===== src/rtl/pipe_stage_buf_if.sv =====
// Handshake and payload bundle for pipe_stage_buf: upstream entry in, registered entry out.
// slave is the stage's view, master is the surrounding pipeline's view.
interface pipe_stage_buf_if #(
  parameter int XLEN  = 32,
  parameter int CNT_W = 16
);
  logic             in_valid;
  logic             in_ready;
  logic [XLEN-1:0]  ins_in;
  logic [XLEN-1:0]  pc_in;
  logic [XLEN-1:0]  alu_result_in;
  logic [XLEN-1:0]  rt_data_in;
  logic             out_valid;
  logic             out_ready;
  logic [XLEN-1:0]  ins_m;
  logic [XLEN-1:0]  pc_m;
  logic [XLEN-1:0]  alu_result;
  logic [XLEN-1:0]  rt_data;
  logic [1:0]       occupancy;
  logic [CNT_W-1:0] stall_cnt;

  modport slave (
    input  in_valid, ins_in, pc_in, alu_result_in, rt_data_in, out_ready,
    output in_ready, out_valid, ins_m, pc_m, alu_result, rt_data, occupancy, stall_cnt
  );

  modport master (
    output in_valid, ins_in, pc_in, alu_result_in, rt_data_in, out_ready,
    input  in_ready, out_valid, ins_m, pc_m, alu_result, rt_data, occupancy, stall_cnt
  );
endinterface


===== src/rtl/pipe_stage_buf.sv =====
// Two-entry skid buffer pipeline register: main entry drives the outputs, skid catches the
// one entry that arrives while downstream stalls. in_ready is registered to break the ready path.
module pipe_stage_buf #(
  parameter int              XLEN    = 32,
  parameter logic [XLEN-1:0] NOP_INS = '0,
  parameter int              CNT_W   = 16
) (
  input  logic            clk,
  input  logic            reset,
  input  logic            flush,
  pipe_stage_buf_if.slave bus
);
  typedef enum logic [1:0] {EMPTY = 2'd0, HALF = 2'd1, FULL = 2'd2} state_e;

  // Entry fields packed as [0]=ins, [1]=pc, [2]=alu_result, [3]=rt_data.
  localparam logic [3:0][XLEN-1:0] BUBBLE = {{XLEN{1'b0}}, {XLEN{1'b0}}, {XLEN{1'b0}}, NOP_INS};

  state_e                  state_q, state_d;
  logic [3:0][XLEN-1:0]    main_q, main_d;
  logic [3:0][XLEN-1:0]    skid_q, skid_d;
  logic                    in_ready_q, in_ready_d;
  logic [CNT_W-1:0]        stall_q, stall_d;
  logic [3:0][XLEN-1:0]    in_pl;
  logic                    out_valid, in_fire, out_fire;

  assign in_pl     = {bus.rt_data_in, bus.alu_result_in, bus.pc_in, bus.ins_in};
  assign out_valid = (state_q != EMPTY);
  assign in_fire   = bus.in_valid & in_ready_q;
  assign out_fire  = out_valid & bus.out_ready;

  always_comb begin
    state_d = state_q;
    main_d  = main_q;
    skid_d  = skid_q;
    if (flush) begin
      state_d = EMPTY;
      main_d  = BUBBLE;
      skid_d  = '0;
    end else begin
      unique case (state_q)
        EMPTY: if (in_fire) begin
          state_d = HALF;
          main_d  = in_pl;
        end
        HALF: begin
          if (in_fire && out_fire) begin
            main_d = in_pl;
          end else if (in_fire) begin
            state_d = FULL;
            skid_d  = in_pl;
          end else if (out_fire) begin
            state_d = EMPTY;
            main_d  = BUBBLE;
          end
        end
        FULL: if (out_fire) begin
          state_d = HALF;
          main_d  = skid_q;
          skid_d  = '0;
        end
        default: begin
          state_d = EMPTY;
          main_d  = BUBBLE;
          skid_d  = '0;
        end
      endcase
    end
    in_ready_d = (state_d != FULL);
    // Stall counting is independent of flush; only reset clears it.
    stall_d = stall_q;
    if (out_valid && !bus.out_ready && (stall_q != {CNT_W{1'b1}}))
      stall_d = stall_q + 1'b1;
  end

  always_ff @(posedge clk) begin
    if (!reset) begin
      state_q    <= EMPTY;
      main_q     <= BUBBLE;
      skid_q     <= '0;
      in_ready_q <= 1'b1;
      stall_q    <= '0;
    end else begin
      state_q    <= state_d;
      main_q     <= main_d;
      skid_q     <= skid_d;
      in_ready_q <= in_ready_d;
      stall_q    <= stall_d;
    end
  end

  assign bus.in_ready   = in_ready_q;
  assign bus.out_valid  = out_valid;
  assign bus.ins_m      = main_q[0];
  assign bus.pc_m       = main_q[1];
  assign bus.alu_result = main_q[2];
  assign bus.rt_data    = main_q[3];
  assign bus.occupancy  = state_q;
  assign bus.stall_cnt  = stall_q;
endmodule

===== src/flat_wrapper.sv =====
// flat-port wrapper written by rule: the top's interface ports become plain ports
module pipe_stage_buf_flat 
#(
  parameter int              XLEN    = 32,
  parameter logic [XLEN-1:0] NOP_INS = '0,
  parameter int              CNT_W   = 16
)
  (clk, reset, flush, bus_in_valid, bus_ins_in, bus_pc_in, bus_alu_result_in, bus_rt_data_in, bus_out_ready, bus_in_ready, bus_out_valid, bus_ins_m, bus_pc_m, bus_alu_result, bus_rt_data, bus_occupancy, bus_stall_cnt);
  pipe_stage_buf_if #(.XLEN(XLEN), .CNT_W(CNT_W)) bus_i ();
  input  logic clk;
  input  logic reset;
  input  logic flush;
  input wire logic [$bits(bus_i.in_valid)-1:0] bus_in_valid;
  input wire logic [$bits(bus_i.ins_in)-1:0] bus_ins_in;
  input wire logic [$bits(bus_i.pc_in)-1:0] bus_pc_in;
  input wire logic [$bits(bus_i.alu_result_in)-1:0] bus_alu_result_in;
  input wire logic [$bits(bus_i.rt_data_in)-1:0] bus_rt_data_in;
  input wire logic [$bits(bus_i.out_ready)-1:0] bus_out_ready;
  output wire logic [$bits(bus_i.in_ready)-1:0] bus_in_ready;
  output wire logic [$bits(bus_i.out_valid)-1:0] bus_out_valid;
  output wire logic [$bits(bus_i.ins_m)-1:0] bus_ins_m;
  output wire logic [$bits(bus_i.pc_m)-1:0] bus_pc_m;
  output wire logic [$bits(bus_i.alu_result)-1:0] bus_alu_result;
  output wire logic [$bits(bus_i.rt_data)-1:0] bus_rt_data;
  output wire logic [$bits(bus_i.occupancy)-1:0] bus_occupancy;
  output wire logic [$bits(bus_i.stall_cnt)-1:0] bus_stall_cnt;
  assign bus_i.in_valid = bus_in_valid;
  assign bus_i.ins_in = bus_ins_in;
  assign bus_i.pc_in = bus_pc_in;
  assign bus_i.alu_result_in = bus_alu_result_in;
  assign bus_i.rt_data_in = bus_rt_data_in;
  assign bus_i.out_ready = bus_out_ready;
  assign bus_in_ready = bus_i.in_ready;
  assign bus_out_valid = bus_i.out_valid;
  assign bus_ins_m = bus_i.ins_m;
  assign bus_pc_m = bus_i.pc_m;
  assign bus_alu_result = bus_i.alu_result;
  assign bus_rt_data = bus_i.rt_data;
  assign bus_occupancy = bus_i.occupancy;
  assign bus_stall_cnt = bus_i.stall_cnt;
  pipe_stage_buf #(.XLEN(XLEN), .NOP_INS(NOP_INS), .CNT_W(CNT_W)) u_core (.clk(clk), .reset(reset), .flush(flush), .bus(bus_i));
endmodule

===== config.mk =====
export PLATFORM = ihp-sg13g2
export DESIGN_NAME = pipe_stage_buf_flat
export DESIGN_NICKNAME = d
export VERILOG_FILES = /design/src/rtl/pipe_stage_buf_if.sv /design/src/rtl/pipe_stage_buf.sv /design/src/flat_wrapper.sv
export SDC_FILE = /design/constraint.sdc
export NUM_CORES = 1
export LEC_CHECK = 0
export ABC_CLOCK_PERIOD_IN_PS = 2000
export BUFFER_PORTS_ARGS = -buffer_cell sg13g2_buf_2
export CORE_MARGIN = 20
export CORE_UTILIZATION = 25
export DETAILED_ROUTE_END_ITERATION = 16
export GPL_TIMING_DRIVEN = 0
export SYNTH_ARGS = -nofsm -noshare
export SYNTH_HDL_FRONTEND = slang
export SYNTH_SLANG_ARGS = --single-unit

===== constraint.sdc =====
create_clock -name clk -period 2 [get_ports clk]
set_input_delay 0.3 -clock clk [delete_from_list [all_inputs] [get_ports clk]]
set_output_delay 0.3 -clock clk [all_outputs]
set_load 0.02 [all_outputs]

# == Yosys cells after proc, flatten, opt, wreduce, memory -nomap -nowiden ==
# Cells that the tools add are included.
# word_totals
regBits,275
in_bits,133
out_inout_bits,148
elab_cells,50
# classes
add_sub_neg,1
n_eq_ne,10
muxes,15
bitwise,4
n_reduce_logical,9
# ops
cell,count
$mux 128,6
$pmux 128 s3,2
$add 16x1->16 const B,1
$ne 16x16->1 const B,1
$mux 2,6
$reduce_and 4->1,2
$ne 2x1->1 const B,3
$pmux 2 s3,1
$ne 2x2->1 const B,2
$logic_and 1x1->1,3
$ne 3x1->1 const B,1
$ne 3x3->1 const B,1
$and 1x1->1,2
$eq 2x1->1 const B,1
$eq 2x2->1 const B,1
$logic_not 2->1,1
$not 1->1,2
$reduce_bool 2->1,1
$reduce_or 2->1,1
$logic_not 1->1,1

# == Longest topological paths before layout ==
# Gate-level depths: netlist of run 1.
# logic_depth
word_depth,8
depth_mapped,8
ltp_nobuf,5

# == Least setup slack after synthesis of run 1 ==
# Ideal clock, no wire load.
# synth_path
kind,flip-flop to flip-flop
start,reg u_core.state_q[1] (netlist: u_core.bus.occupancy[1])
end,reg u_core.stall_q[11] (netlist: u_core.bus.stall_cnt[11])
setup_time_ps,122
t_arrival_ps,1045
required_time_ps,1878
path_slack_ps,833
stages_incl_launch_ff,8
n_path_buf,2
period_less_slack_ps,1167
cell_sequence,dfrbpq_1 > buf_8 > nor2_2 > inv_1 > nand3b_1 > buf_2 > nor4_2 > mux2_1
# synth_between
elab_chain_cells,3
# synth_rtl
item,line,rtl
"start, declared",pipe_stage_buf.sv:18,"state_e state_q, state_d;"
"start signal, assigned",pipe_stage_buf.sv:83,state_q <= state_d;
$reduce_bool 2->1,pipe_stage_buf.sv:27,assign out_valid = (state_q != EMPTY);
named net bus_out_valid,flat_wrapper.sv:20,output wire logic [$bits(bus_i.out_valid)-1:0] bus_out_valid;
$logic_and 1x1->1 (2 in a row),pipe_stage_buf.sv:71,if (out_valid && !bus.out_ready && (stall_q != {CNT_W{1'b1}}))
"end signal, assigned",pipe_stage_buf.sv:87,stall_q <= stall_d;
"end, declared",pipe_stage_buf.sv:22,"logic [CNT_W-1:0] stall_q, stall_d;"
# The timed path passes the listed nets, and every way through them passes these cells.
# A chain may end at the register's enable or synchronous reset.

# == Worst setup path in the final report of run 1 ==
# layout_path
start,reg u_core.state_q[1] (netlist: u_core.bus.occupancy[1])
end,"reg u_core.main_q, in the netlist u_core.bus.alu_result[29]"
# layout_between
elab_chain_cells,5
word_cells_on_any_way,13
cone_classes,eq/ne: 6; mux: 2; bitwise: 1; reduce/logical: 4
# layout_rtl
item,line,rtl
$reduce_bool 2->1,pipe_stage_buf.sv:27,
$and 1x1->1,pipe_stage_buf.sv:29,assign out_fire = out_valid & bus.out_ready;
$logic_and 1x1->1,pipe_stage_buf.sv:46,if (in_fire && out_fire) begin
$ne 3x3->1 (no source line) (tied with other cells),--,
$reduce_and 4->1 (no source line) / $pmux 128 s3 (equally long branches),--,
"end signal, assigned",pipe_stage_buf.sv:84,main_q <= main_d;
"end, declared",pipe_stage_buf.sv:19,"logic [3:0][XLEN-1:0] main_q, main_d;"
# Parallel ways exist; a longest one is shown, timed or not.

==> qor.txt, run 1 <==
Setup violators final: 0
Sequential fraction of the synthesis area: 52.56%
Row count: 84
Maxcap violations: 0
Starting density of the core: 25.26%
# placed instances: 2127
Req. time, crit path: 2.12 ns
Status: complete, no violations
Number of port buffers: 279
Number of distinct library cells after synthesis: 35
Clock Sinks: 275
CTS clock-pin slew for the worst setup and hold paths: 0.03 ns
Unrepaired setup endpoints after global routing: no
Number of buffers on the longest clock path: 3
Detailed-router iteration count before antenna repair: 5
Post-CTS setup buffer count: 0
Worst setup skew after layout: 0.01167 ns
Max-fanout violation count: 0
Ys Warns: 1
Largest cells by area after synthesis: sg13g2_dfrbpq_1 (53%), sg13g2_a221oi_1 (7.3%), sg13g2_a22oi_1 (5.5%)
Netlist area before placement: 25640 µm²
Cell-by-cell listing of the critical path: buf_8 -> inv_4 -> nor2_2 -> buf_2 -> buf_1 -> buf_4 -> buf_1 -> a22oi_1 -> a221oi_1
IR Drop Worst-Case VDD: 0.01404 V
Number of cells on the critical path: 9
Most used cell, CP: sg13g2_buf_1
Chip Height: 360.2 µm
Critical path capture point type: flop
Worst Reg-to-Reg Cells: 9
Number of instances on the worst hold path: 3
Final core utilization: 32.97%
Final Hold Fails: 0
Die boundary width: 360.2 µm
Static leakage: 4449 nW
Number of H-tree branching levels: 3
Iteration-0 DRC count of the detailed router: 729
Placed Area: 31190 µm²
Sum of overflow across all layers after global routing: 0
Hold slack: 0.2187 ns
Type of the most critical hold path: in2reg
Worst Setup Path Type: reg2reg
Total core area: 101500 µm²
FMAX: 0.5612 GHz
Min Tclk post-route: 1.782 ns
Final HPWL from detailed placement: 62090 µm
Fin area: 33460 µm²
Final standard cell count with taps included and fillers excluded: 2177
Number of global-route vias before repair: 13920
Power per cell area: 430.3 nW/µm²
Maximum number of pins on one net before global-route repair: 9
Global router's overall resource usage: 7.469%
Cells after synthesis: 1432
I/O Pins: 281
Mean cell area of the mapped netlist: 17.90 µm²
Clock latency on the worst-skew pair: 0.28 ns
Largest area contributor in the netlist: sg13g2_dfrbpq_1
Antenna violations before repair: 0
Master of the slowest instance on the critical path: sg13g2_buf_1
Root Buffer: sg13g2_buf_16
Fraction of layout cells with a size suffix above 1: 21.73%
Final worst path period share: 89.10%
Num tapcells: 0
Data arrival time at the worst-slack endpoint: 1.90 ns
TritonCTS buffer count: 44
Synth-to-layout area growth: 30.54%
Fin worst setup slack: 0.2180 ns
Headroom to the max-slew limit: 84.83%
CP bufs+invs: 6
Vias: 13280
Net count of the finished layout: 2306
Ant. Diodes: 0
Overall power after layout: 14.40 mW
Final slew viol count: 0
Ratio of routed vias to standard cells: 6.099
Die area: 129800 µm²
Maximum net fanout on the critical path: 8
Hold-fix buffers, CTS: 0
Avg WL per Cell: 34.85 µm
Worst slack after detailed placement: -0.2909 ns
Number of fill cells: 6582
Remaining routing DRC violations: 0
CTS tree: built
Gpl congestion: 0.6098
Critical Path Start Type: flop
Setup TNS: 0 ns
CP delay by family, top: buffers and inverters
Worst path max stage delay: 0.33 ns
Total detailed-routing wirelength: 75860 µm
Final antenna-violating net count: 0
Synth top area share: 52.56%
Post-cts sizing count: 1
Worst-margin pin slew: 0.3803 ns
Register bit total from synthesis: 275
Wire length of the first global-routing pass: 110200 µm
cell families after synthesis:
family | synth area share (%)
simple gates | 11.98
compound gates | 22.56
mux | 0.3539
flops | 52.56
other cells | 0.02832
buf+inv | 12.52
area by class of cell:
cell class	instances	area, µm²	share of cell area, %
Sequential cell	275	13470	40.26
Multi-Input combinational cell	865	8949	26.74
Timing Repair Buffer	421	3573	10.68
Buffer	152	2439	7.287
Clock buffer	50	2268	6.777
Tie cell	275	1996	5.964
Inverter	139	769.3	2.299
routing by layer:
| layer | wire length, µm | vias up | GRT usage [%] |
|---|---|---|---|
| Metal1 | - | 6668 | - |
| Metal4 | 2065 | 8 | 0.04531 |
| Metal3 | 40960 | 416 | 14.60 |
| Metal2 | 32820 | 6186 | 15.18 |
| Metal5 | 12 | - | 0 |
Yosys cell counts:
library cell and count:
sg13g2_dfrbpq_1 275, sg13g2_a21oi_1 138, sg13g2_inv_1 136, sg13g2_nand3_1 134, sg13g2_o21ai_1 133, sg13g2_a22oi_1 130, sg13g2_a221oi_1 129, sg13g2_nand2b_1 129
sg13g2_buf_2 47, sg13g2_buf_8 37, sg13g2_buf_1 30, sg13g2_buf_4 26, sg13g2_nor2_1 14, sg13g2_buf_16 12, sg13g2_and2_1 7, sg13g2_nand2_1 7
sg13g2_nand4_1 6, sg13g2_nor4_2 6, sg13g2_mux2_1 5, sg13g2_nand3b_1 4, sg13g2_nor2_2 4, sg13g2_nor3_1 4, sg13g2_nor2b_1 3, sg13g2_a21o_1 2
sg13g2_inv_4 2, sg13g2_nor2b_2 2, sg13g2_nor3_2 2, sg13g2_a21oi_2 1, sg13g2_and3_1 1, sg13g2_and4_1 1, sg13g2_inv_2 1, sg13g2_nand2_2 1
sg13g2_nor4_1 1, sg13g2_or2_1 1, sg13g2_tiehi 1
tightest hold or removal path, delay by kind of cell:
kind	cells	cell delay, ns
compound gates	1	0.05
buf+inv	1	0.06
simple gates	1	0.04
layout by cell type (no fill, tap or decap), drive strengths merged:
| master | instances |
|---|---|
| buf | 623 |
| dfrbpq | 275 |
| tiehi | 275 |
| a21oi | 139 |
| inv | 139 |
| nand3 | 134 |
| o21ai | 133 |
| a22oi | 130 |
| a221oi | 129 |
| nand2b | 129 |
| nor2 | 18 |
| nand2 | 8 |
| and2 | 7 |
| nor4 | 7 |
| nand4 | 6 |
| nor3 | 6 |
| mux2 | 5 |
| nor2b | 5 |
| nand3b | 4 |
| a21o | 2 |
| and3 | 1 |
| or2 | 1 |
| and4 | 1 |
power breakdown:
part,switching (mW),total (mW),internal (mW)
clock,1.78,5.42,3.63
sequential,0.0809,7.71,7.63
combinational,0.740,1.27,0.527
path summary, 6_finish.rpt:
kind | to | slack (ns) | from
worst max-delay path | u_core.bus.alu_result[29] | 0.22 | u_core.bus.occupancy[1]
worst min-delay path | u_core.skid_q[43] | 0.22 | bus_pc_in[11]
worst max register to register | u_core.bus.alu_result[29] | 0.22 | u_core.bus.occupancy[1]
worst min register to register | u_core.skid_q[27] | 0.30 | u_core.skid_q[27]
sequential cells by signal, indices dropped and copies added (netlist names):
name	count
u_core.bus.rt_data	32
u_core.bus.pc_m	32
u_core.bus.in_ready	1
u_core.bus.alu_result	32
u_core.bus.ins_m	32
u_core.bus.stall_cnt	16
u_core.bus.occupancy	2
u_core.skid_q	128
No activity file was read; power rests on OpenSTA's default activity.
==> run 2, diff against run 1 <==
- REMOVE_ABC_BUFFERS: not set -> 1
==> qor.txt, run 2 (synthesis results as in run 1) <==
Status: complete, no violations (unchanged)
Num tapcells: 0 (unchanged)
Static leakage: 4502 nW (was 4449 nW)
Ratio of routed vias to standard cells: 6.272 (was 6.099)
Critical path capture point: u_core.bus.ins_m[13] (was u_core.bus.alu_result[29])
Clock latency on the worst-skew pair: 0.28 ns (about the same)
Clk pwr share: 38.2% (was 37.6%)
Startpoint of the lowest-slack register-to-register path: u_core.bus.in_ready (was u_core.bus.occupancy[1])
Maxcap violations: 0 (unchanged)
Worst Setup Path Type: in2reg (was reg2reg)
Portion of total power attributed to combinational logic: 8.0% (was 8.8%)
Final antenna-violating net count: 0 (unchanged)
Commonest non-fill, non-tap cells in the layout: sg13g2_buf_2 (325), sg13g2_tiehi (275), sg13g2_dfrbpq_1 (273), sg13g2_buf_1 (152), sg13g2_a21oi_1 (138) (was sg13g2_buf_2 (328), sg13g2_dfrbpq_1 (275), sg13g2_tiehi (275), sg13g2_buf_1 (169), sg13g2_a21oi_1 (138))
Row count: 84 (unchanged)
Hold slack: 0.2103 ns (was 0.2187 ns)
Fin worst setup slack: 0.04141 ns (was 0.2180 ns)
Final HPWL from detailed placement: 61080 µm (was 62090 µm)
Total detailed-routing wirelength: 79180 µm (was 75860 µm)
Setup violators final: 0 (unchanged)
Min Tclk post-route: 1.959 ns (was 1.782 ns)
Switching Fraction: 18.58% (was 18.07%)
Setup slack, reg-to-reg: 0.05 ns (was 0.22 ns)
Synth-to-layout area growth: 24.92% (was 30.54%)
Net Sw Power: 2.664 mW (was 2.602 mW)
Remaining routing DRC violations: 0 (unchanged)
Fraction of layout cells with a size suffix above 1: 20.11% (was 21.73%)
Reg with most FFs: u_core.skid_q (unchanged)
Vias: 13230 (was 13280)
Power per cell area: 447.7 nW/µm² (was 430.3 nW/µm²)
Unrepaired setup endpoints after global routing: no (unchanged)
Wire length of the first global-routing pass: 113000 µm (was 110200 µm)
Sequential share of power: 53.8% (was 53.6%)
Global router's overall resource usage: 7.715% (was 7.469%)
Root Buffer: sg13g2_buf_16 (unchanged)
Number of buffers on the longest clock path: 3 (unchanged)
Sum of overflow across all layers after global routing: 0 (unchanged)
Starting density of the core: 25.26% (unchanged)
CTS clock-pin slew for the worst setup and hold paths: 0.03 ns (about the same)
Final standard cell count with taps included and fillers excluded: 2109 (was 2177)
Maximum number of pins on one net before global-route repair: 9 (unchanged)
Chip Height: 360.2 µm (unchanged)
Setup TNS: 0 ns (unchanged)
Critical Path Start Type: input port (was flop)
Startpoint of the worst setup timing path: reset (was u_core.bus.occupancy[1])
Final worst path period share: 97.93% (was 89.10%)
FMAX: 0.5106 GHz (was 0.5612 GHz)
Die area: 129800 µm² (unchanged)
Most frequent standard cell in the layout excluding fill and tap cells: sg13g2_buf_2 (unchanged)
IR Drop Worst-Case VDD: 0.01739 V (was 0.01404 V)
Req. time, crit path: 2.12 ns (about the same)
Clock Sinks: 275 (unchanged)
I/O Pins: 281 (unchanged)
Fin area: 32020 µm² (was 33460 µm²)
Final core utilization: 31.55% (was 32.97%)
Number of H-tree branching levels: 3 (unchanged)
Gpl congestion: 0.5973 (was 0.6098)
TritonCTS buffer count: 44 (unchanged)
Worst Reg-to-Reg Cells: 8 (was 9)
Number of flip-flops under the largest register name: 128 (unchanged)
Maximum net fanout on the critical path: 8 (unchanged)
Type of the most critical hold path: in2reg (unchanged)
Total core area: 101500 µm² (unchanged)
Number of port buffers: 280 (was 279)
Detailed-router iteration count before antenna repair: 5 (unchanged)
Final Hold Fails: 0 (unchanged)
Iteration-0 DRC count of the detailed router: 854 (was 729)
Antenna violations before repair: 2 (was 0)
Internal power of the cells: 11.67 mW (was 11.79 mW)
Number of fill cells: 6684 (was 6582)
FF-to-FF End: u_core.bus.alu_result[1] (was u_core.bus.alu_result[29])
Worst-margin pin slew: 0.4152 ns (was 0.3803 ns)
Avg WL per Cell: 37.54 µm (was 34.85 µm)
Max-fanout violation count: 0 (unchanged)
CTS tree: built (unchanged)
Worst slack after detailed placement: -1.939 ns (was -0.2909 ns)
Net count of the finished layout: 2237 (was 2306)
Data arrival time at the worst-slack endpoint: 2.08 ns (was 1.90 ns)
Headroom to the max-slew limit: 83.44% (was 84.83%)
Final slew viol count: 0 (unchanged)
Worst setup skew after layout: 0.007660 ns (was 0.01167 ns)
Placed Area: 29290 µm² (was 31190 µm²)
Overall power after layout: 14.34 mW (was 14.40 mW)
Die boundary width: 360.2 µm (unchanged)
Number of global-route vias before repair: 13470 (was 13920)
Critical path capture point type: flop (unchanged)
# placed instances: 2050 (was 2127)
[run 2: cell count changes in the layout (fill, tap and decap cells not counted)]
| cell | before | now |
|---|---|---|
| sg13g2_dfrbpq_1 | 275 | 273 |
| sg13g2_buf_2 | 328 | 325 |
| sg13g2_buf_8 | 37 | 13 |
| sg13g2_dfrbpq_2 | 0 | 2 |
| sg13g2_buf_1 | 169 | 152 |
| sg13g2_and3_2 | 0 | 1 |
| sg13g2_buf_4 | 27 | 14 |
| sg13g2_antennanp | 0 | 1 |
| sg13g2_buf_16 | 62 | 50 |
| sg13g2_and3_1 | 1 | 0 |
[run 2: worst min path at each step]
stage                           from                 to  cells past startpoint
6_report       bus_alu_result_in[30]  u_core.skid_q[94]                      3
5_1_grt        bus_alu_result_in[30]  u_core.skid_q[94]                      3
4_1_cts        bus_alu_result_in[30]  u_core.skid_q[94]                      3
3_5_place_dp       u_core.skid_q[24]  u_core.skid_q[24]                      2
3_3_place_gp       u_core.skid_q[58]  u_core.skid_q[58]                      2
2_1_floorplan       u_core.skid_q[0]   u_core.skid_q[0]                      2
[run 2: power groups by stage]
| stage | registers, mW | clock network [mW] | logic (mW) |
|---|---|---|---|
| 6_report | 7.71 | 5.48 | 1.15 |
| 3_5_place_dp | 7.77 | 0 | 1.08 |
| 2_1_floorplan | 7.82 | 0 | 0.607 |
| 4_1_cts | 7.71 | 5.52 | 1.13 |
| 5_1_grt | 7.72 | 5.73 | 1.25 |
| 3_3_place_gp | 7.76 | 0 | 1.28 |
[run 2: area by class of cell]
class / instances / area [µm²] / share of cell area (%)
Multi-Input combinational cell: 865 / 8949 / 27.94
Timing Repair Buffer: 504 / 4561 / 14.24
Inverter: 139 / 769.3 / 2.402
Sequential cell: 275 / 13480 / 42.08
Antenna cell: 1 / 5.443 / 0.01700
Tie cell: 275 / 1996 / 6.232
Clock buffer: 50 / 2268 / 7.082
[run 2: worst max-delay path, cell delays in order]
cell and delay, ns:
sg13g2_buf_2 0.07, sg13g2_buf_1 0.21, sg13g2_inv_4 0.05, sg13g2_buf_1 0.16
sg13g2_nor2_2 0.11, sg13g2_buf_8 0.10, sg13g2_buf_2 0.16, sg13g2_buf_1 0.21
sg13g2_buf_1 0.25, sg13g2_buf_1 0.26, sg13g2_o21ai_1 0.09, sg13g2_a221oi_1 0.11
[run 2: repair_timing]
item                       CTS  global route
gates resized for setup     75            25
hold buffers                 0             0
pin swaps                    4             1
setup buffers               14             1
setup endpoints to repair  168           116
[run 2: layer usage]
layer | vias up | track usage [%] | routed length (µm)
Metal3 | 443 | 13.21 | 38120
Metal2 | 6268 | 18.00 | 38140
Metal1 | 6517 | - | -
Metal4 | 0 | 0.08415 | 2917
Metal5 | - | 0 | 0
==> run 3, diff against run 2 <==
- GPL_TIMING_DRIVEN: 0 -> not set
==> qor.txt, run 3 (synthesis results as in run 1) <==
Most used cell, CP: sg13g2_buf_1 (unchanged)
Ant. Diodes: 0 (was 1)
Total core area: 101500 µm² (unchanged)
Die area: 129800 µm² (unchanged)
Ratio of routed vias to standard cells: 5.881 (was 6.272)
Post-CTS setup buffer count: 0 (was 14)
Wire length on Metal2: 27430 µm (was 38140 µm)
Final HPWL from detailed placement: 52890 µm (was 61080 µm)
Clock latency on the worst-skew pair: 0.28 ns (about the same)
Max-fanout violation count: 0 (unchanged)
Static leakage: 4495 nW (was 4502 nW)
Commonest non-fill, non-tap cells in the layout: sg13g2_buf_2 (308), sg13g2_dfrbpq_1 (275), sg13g2_tiehi (275), sg13g2_buf_1 (210), sg13g2_a21oi_1 (138) (was sg13g2_buf_2 (325), sg13g2_tiehi (275), sg13g2_dfrbpq_1 (273), sg13g2_buf_1 (152), sg13g2_a21oi_1 (138))
Die boundary width: 360.2 µm (unchanged)
CP bufs+invs: 3 (was 9)
Final Hold Fails: 0 (unchanged)
Fin worst setup slack: 0.3424 ns (was 0.04141 ns)
Critical path capture point type: flop (unchanged)
Data arrival time at the worst-slack endpoint: 1.78 ns (was 2.08 ns)
Overall power after layout: 14.13 mW (was 14.34 mW)
Number of port buffers: 280 (unchanged)
Clk pwr share: 38.0% (was 38.2%)
Maximum number of pins on one net before global-route repair: 9 (unchanged)
Final slew viol count: 0 (unchanged)
CTS tree: built (unchanged)
Hold-fix buffers, CTS: 0 (unchanged)
Synth-to-layout area growth: 25.05% (was 24.92%)
Clock Sinks: 275 (unchanged)
Post-cts sizing count: 0 (was 75)
Num tapcells: 0 (unchanged)
Number of fill cells: 6663 (was 6684)
Cell-by-cell listing of the critical path: nand3b_1 -> and3_1 -> nor2b_2 -> buf_2 -> buf_1 -> buf_1 -> a221oi_1 (was buf_2 -> buf_1 -> inv_4 -> buf_1 -> nor2_2 -> buf_8 -> buf_2 -> buf_1 -> buf_1 -> buf_1 -> o21ai_1 -> a221oi_1)
Switching Fraction: 17.54% (was 18.58%)
FMAX: 0.6033 GHz (was 0.5106 GHz)
Chip Height: 360.2 µm (unchanged)
Root Buffer: sg13g2_buf_16 (unchanged)
Sequential share of power: 54.6% (was 53.8%)
Number of H-tree branching levels: 3 (unchanged)
Setup violators final: 0 (unchanged)
Worst Setup Path Type: reg2reg (was in2reg)
Maxcap violations: 0 (unchanged)
Iteration-0 DRC count of the detailed router: 708 (was 854)
Total detailed-routing wirelength: 64900 µm (was 79180 µm)
Wire length of the first global-routing pass: 95980 µm (was 113000 µm)
Req. time, crit path: 2.12 ns (about the same)
Detailed-router iteration count before antenna repair: 5 (unchanged)
Vias: 12560 (was 13230)
Gpl congestion: 0.5881 (was 0.5973)
Top sig layer: Metal4 (unchanged)
Master of the slowest instance on the critical path: sg13g2_and3_1 (was sg13g2_buf_1)
Maximum net fanout on the critical path: 8 (unchanged)
IR Drop Worst-Case VDD: 0.006596 V (was 0.01739 V)
Final antenna-violating net count: 0 (unchanged)
Fraction of layout cells with a size suffix above 1: 18.31% (was 20.11%)
Unrepaired setup endpoints after global routing: no (unchanged)
Starting density of the core: 25.26% (unchanged)
Worst setup skew after layout: 0.009791 ns (was 0.007660 ns)
CP delay by family, top: simple AND/OR/NAND/NOR gates (was buffers and inverters)
Power per cell area: 440.8 nW/µm² (was 447.7 nW/µm²)
Row count: 84 (unchanged)
Sum of overflow across all layers after global routing: 0 (unchanged)
Type of the most critical hold path: in2reg (unchanged)
Final core utilization: 31.58% (was 31.55%)
Antenna violations before repair: 0 (was 2)
TritonCTS buffer count: 44 (unchanged)
Setup slack, reg-to-reg: 0.34 ns (was 0.05 ns)
Global router's overall resource usage: 6.368% (was 7.715%)
Worst-margin pin slew: 0.5559 ns (was 0.4152 ns)
Number of global-route vias before repair: 13340 (was 13470)
Portion of total power attributed to combinational logic: 7.4% (was 8.0%)
Worst path max stage delay: 0.31 ns (was 0.26 ns)
Net count of the finished layout: 2265 (was 2237)
Internal power of the cells: 11.65 mW (was 11.67 mW)
Remaining routing DRC violations: 0 (unchanged)
Headroom to the max-slew limit: 77.83% (was 83.44%)
I/O Pins: 281 (unchanged)
Most frequent standard cell in the layout excluding fill and tap cells: sg13g2_buf_2 (unchanged)
Status: complete, no violations (unchanged)
CTS clock-pin slew for the worst setup and hold paths: 0.03 ns (about the same)
Net Sw Power: 2.478 mW (was 2.664 mW)
Worst slack after detailed placement: 0.2675 ns (was -1.939 ns)
Wire length on Metal3: 36480 µm (was 38120 µm)
Number of buffers on the longest clock path: 3 (unchanged)
Metal4 Routed Length: 999 µm (was 2917 µm)
Reg with most FFs: u_core.skid_q (unchanged)
Number of flip-flops under the largest register name: 128 (unchanged)
Final worst path period share: 82.88% (was 97.93%)
Avg WL per Cell: 30.39 µm (was 37.54 µm)
Min Tclk post-route: 1.658 ns (was 1.959 ns)
Critical Path Start Type: flop (was input port)
[run 3: cell count changes in the layout (fill, tap and decap cells not counted), moves of 2 or more]
| cell | delta |
|---|---|
| sg13g2_buf_1 | +58 |
| sg13g2_buf_2 | -17 |
| sg13g2_buf_4 | -9 |
| sg13g2_buf_8 | -4 |
| sg13g2_dfrbpq_1 | +2 |
| sg13g2_dfrbpq_2 | -2 |
[run 3: power by group through the flow]
stage	sequential, mW	combinational, mW	clock [mW]
6_report	7.71	1.04	5.37
5_1_grt	7.72	1.15	5.68
4_1_cts	7.71	1.04	5.45
3_5_place_dp	7.77	1.03	0
3_3_place_gp	7.77	1.01	0
2_1_floorplan	7.82	0.607	0
[run 3: cell type report]
cell class | count | area, µm² | area share [%]
sequential | 275 | 13470 | 42.03
clock buffer | 50 | 2268 | 7.075
timing repair buffer | 532 | 4603 | 14.36
multi-input combinational | 865 | 8949 | 27.92
inverter | 139 | 769.3 | 2.400
tie | 275 | 1996 | 6.226
[run 3: layer usage]
metal / GRT usage [%] / up-vias
Metal1: - / 6572
Metal2: 12.28 / 5758
Metal3: 12.99 / 231
Metal4: 0.02589 / 0
Metal5: 0 / -
[run 3: final timing paths]
check                          start                   endpoint  cells past startpoint
max          u_core.bus.occupancy[1]  u_core.bus.alu_result[11]                      7
min                   bus_ins_in[29]          u_core.skid_q[29]                      3
max reg2reg  u_core.bus.occupancy[1]  u_core.bus.alu_result[11]                      7
min reg2reg        u_core.skid_q[37]          u_core.skid_q[37]                      2
[run 3: per-stage QoR]
stage          setup TNS, ns  instance area, µm²  hold WS [ns]  cells
2_1_floorplan        -709.67               25190        0.2793   1554
3_3_place_gp               0               29790        0.2854   2086
3_5_place_dp               0               29790        0.2910   2086
4_1_cts                    0               32060        0.1525   2136
5_1_grt                    0               32060        0.1562   2136
6_report                   0               32060        0.2141   2136
[run 3: worst reg2reg max path, stage by stage (launching register included)]
cell and delay (ns):
sg13g2_dfrbpq_1 0.30, sg13g2_nand3b_1 0.14, sg13g2_and3_1 0.31, sg13g2_nor2b_2 0.09
sg13g2_buf_2 0.16, sg13g2_buf_1 0.16, sg13g2_buf_1 0.16, sg13g2_a221oi_1 0.17
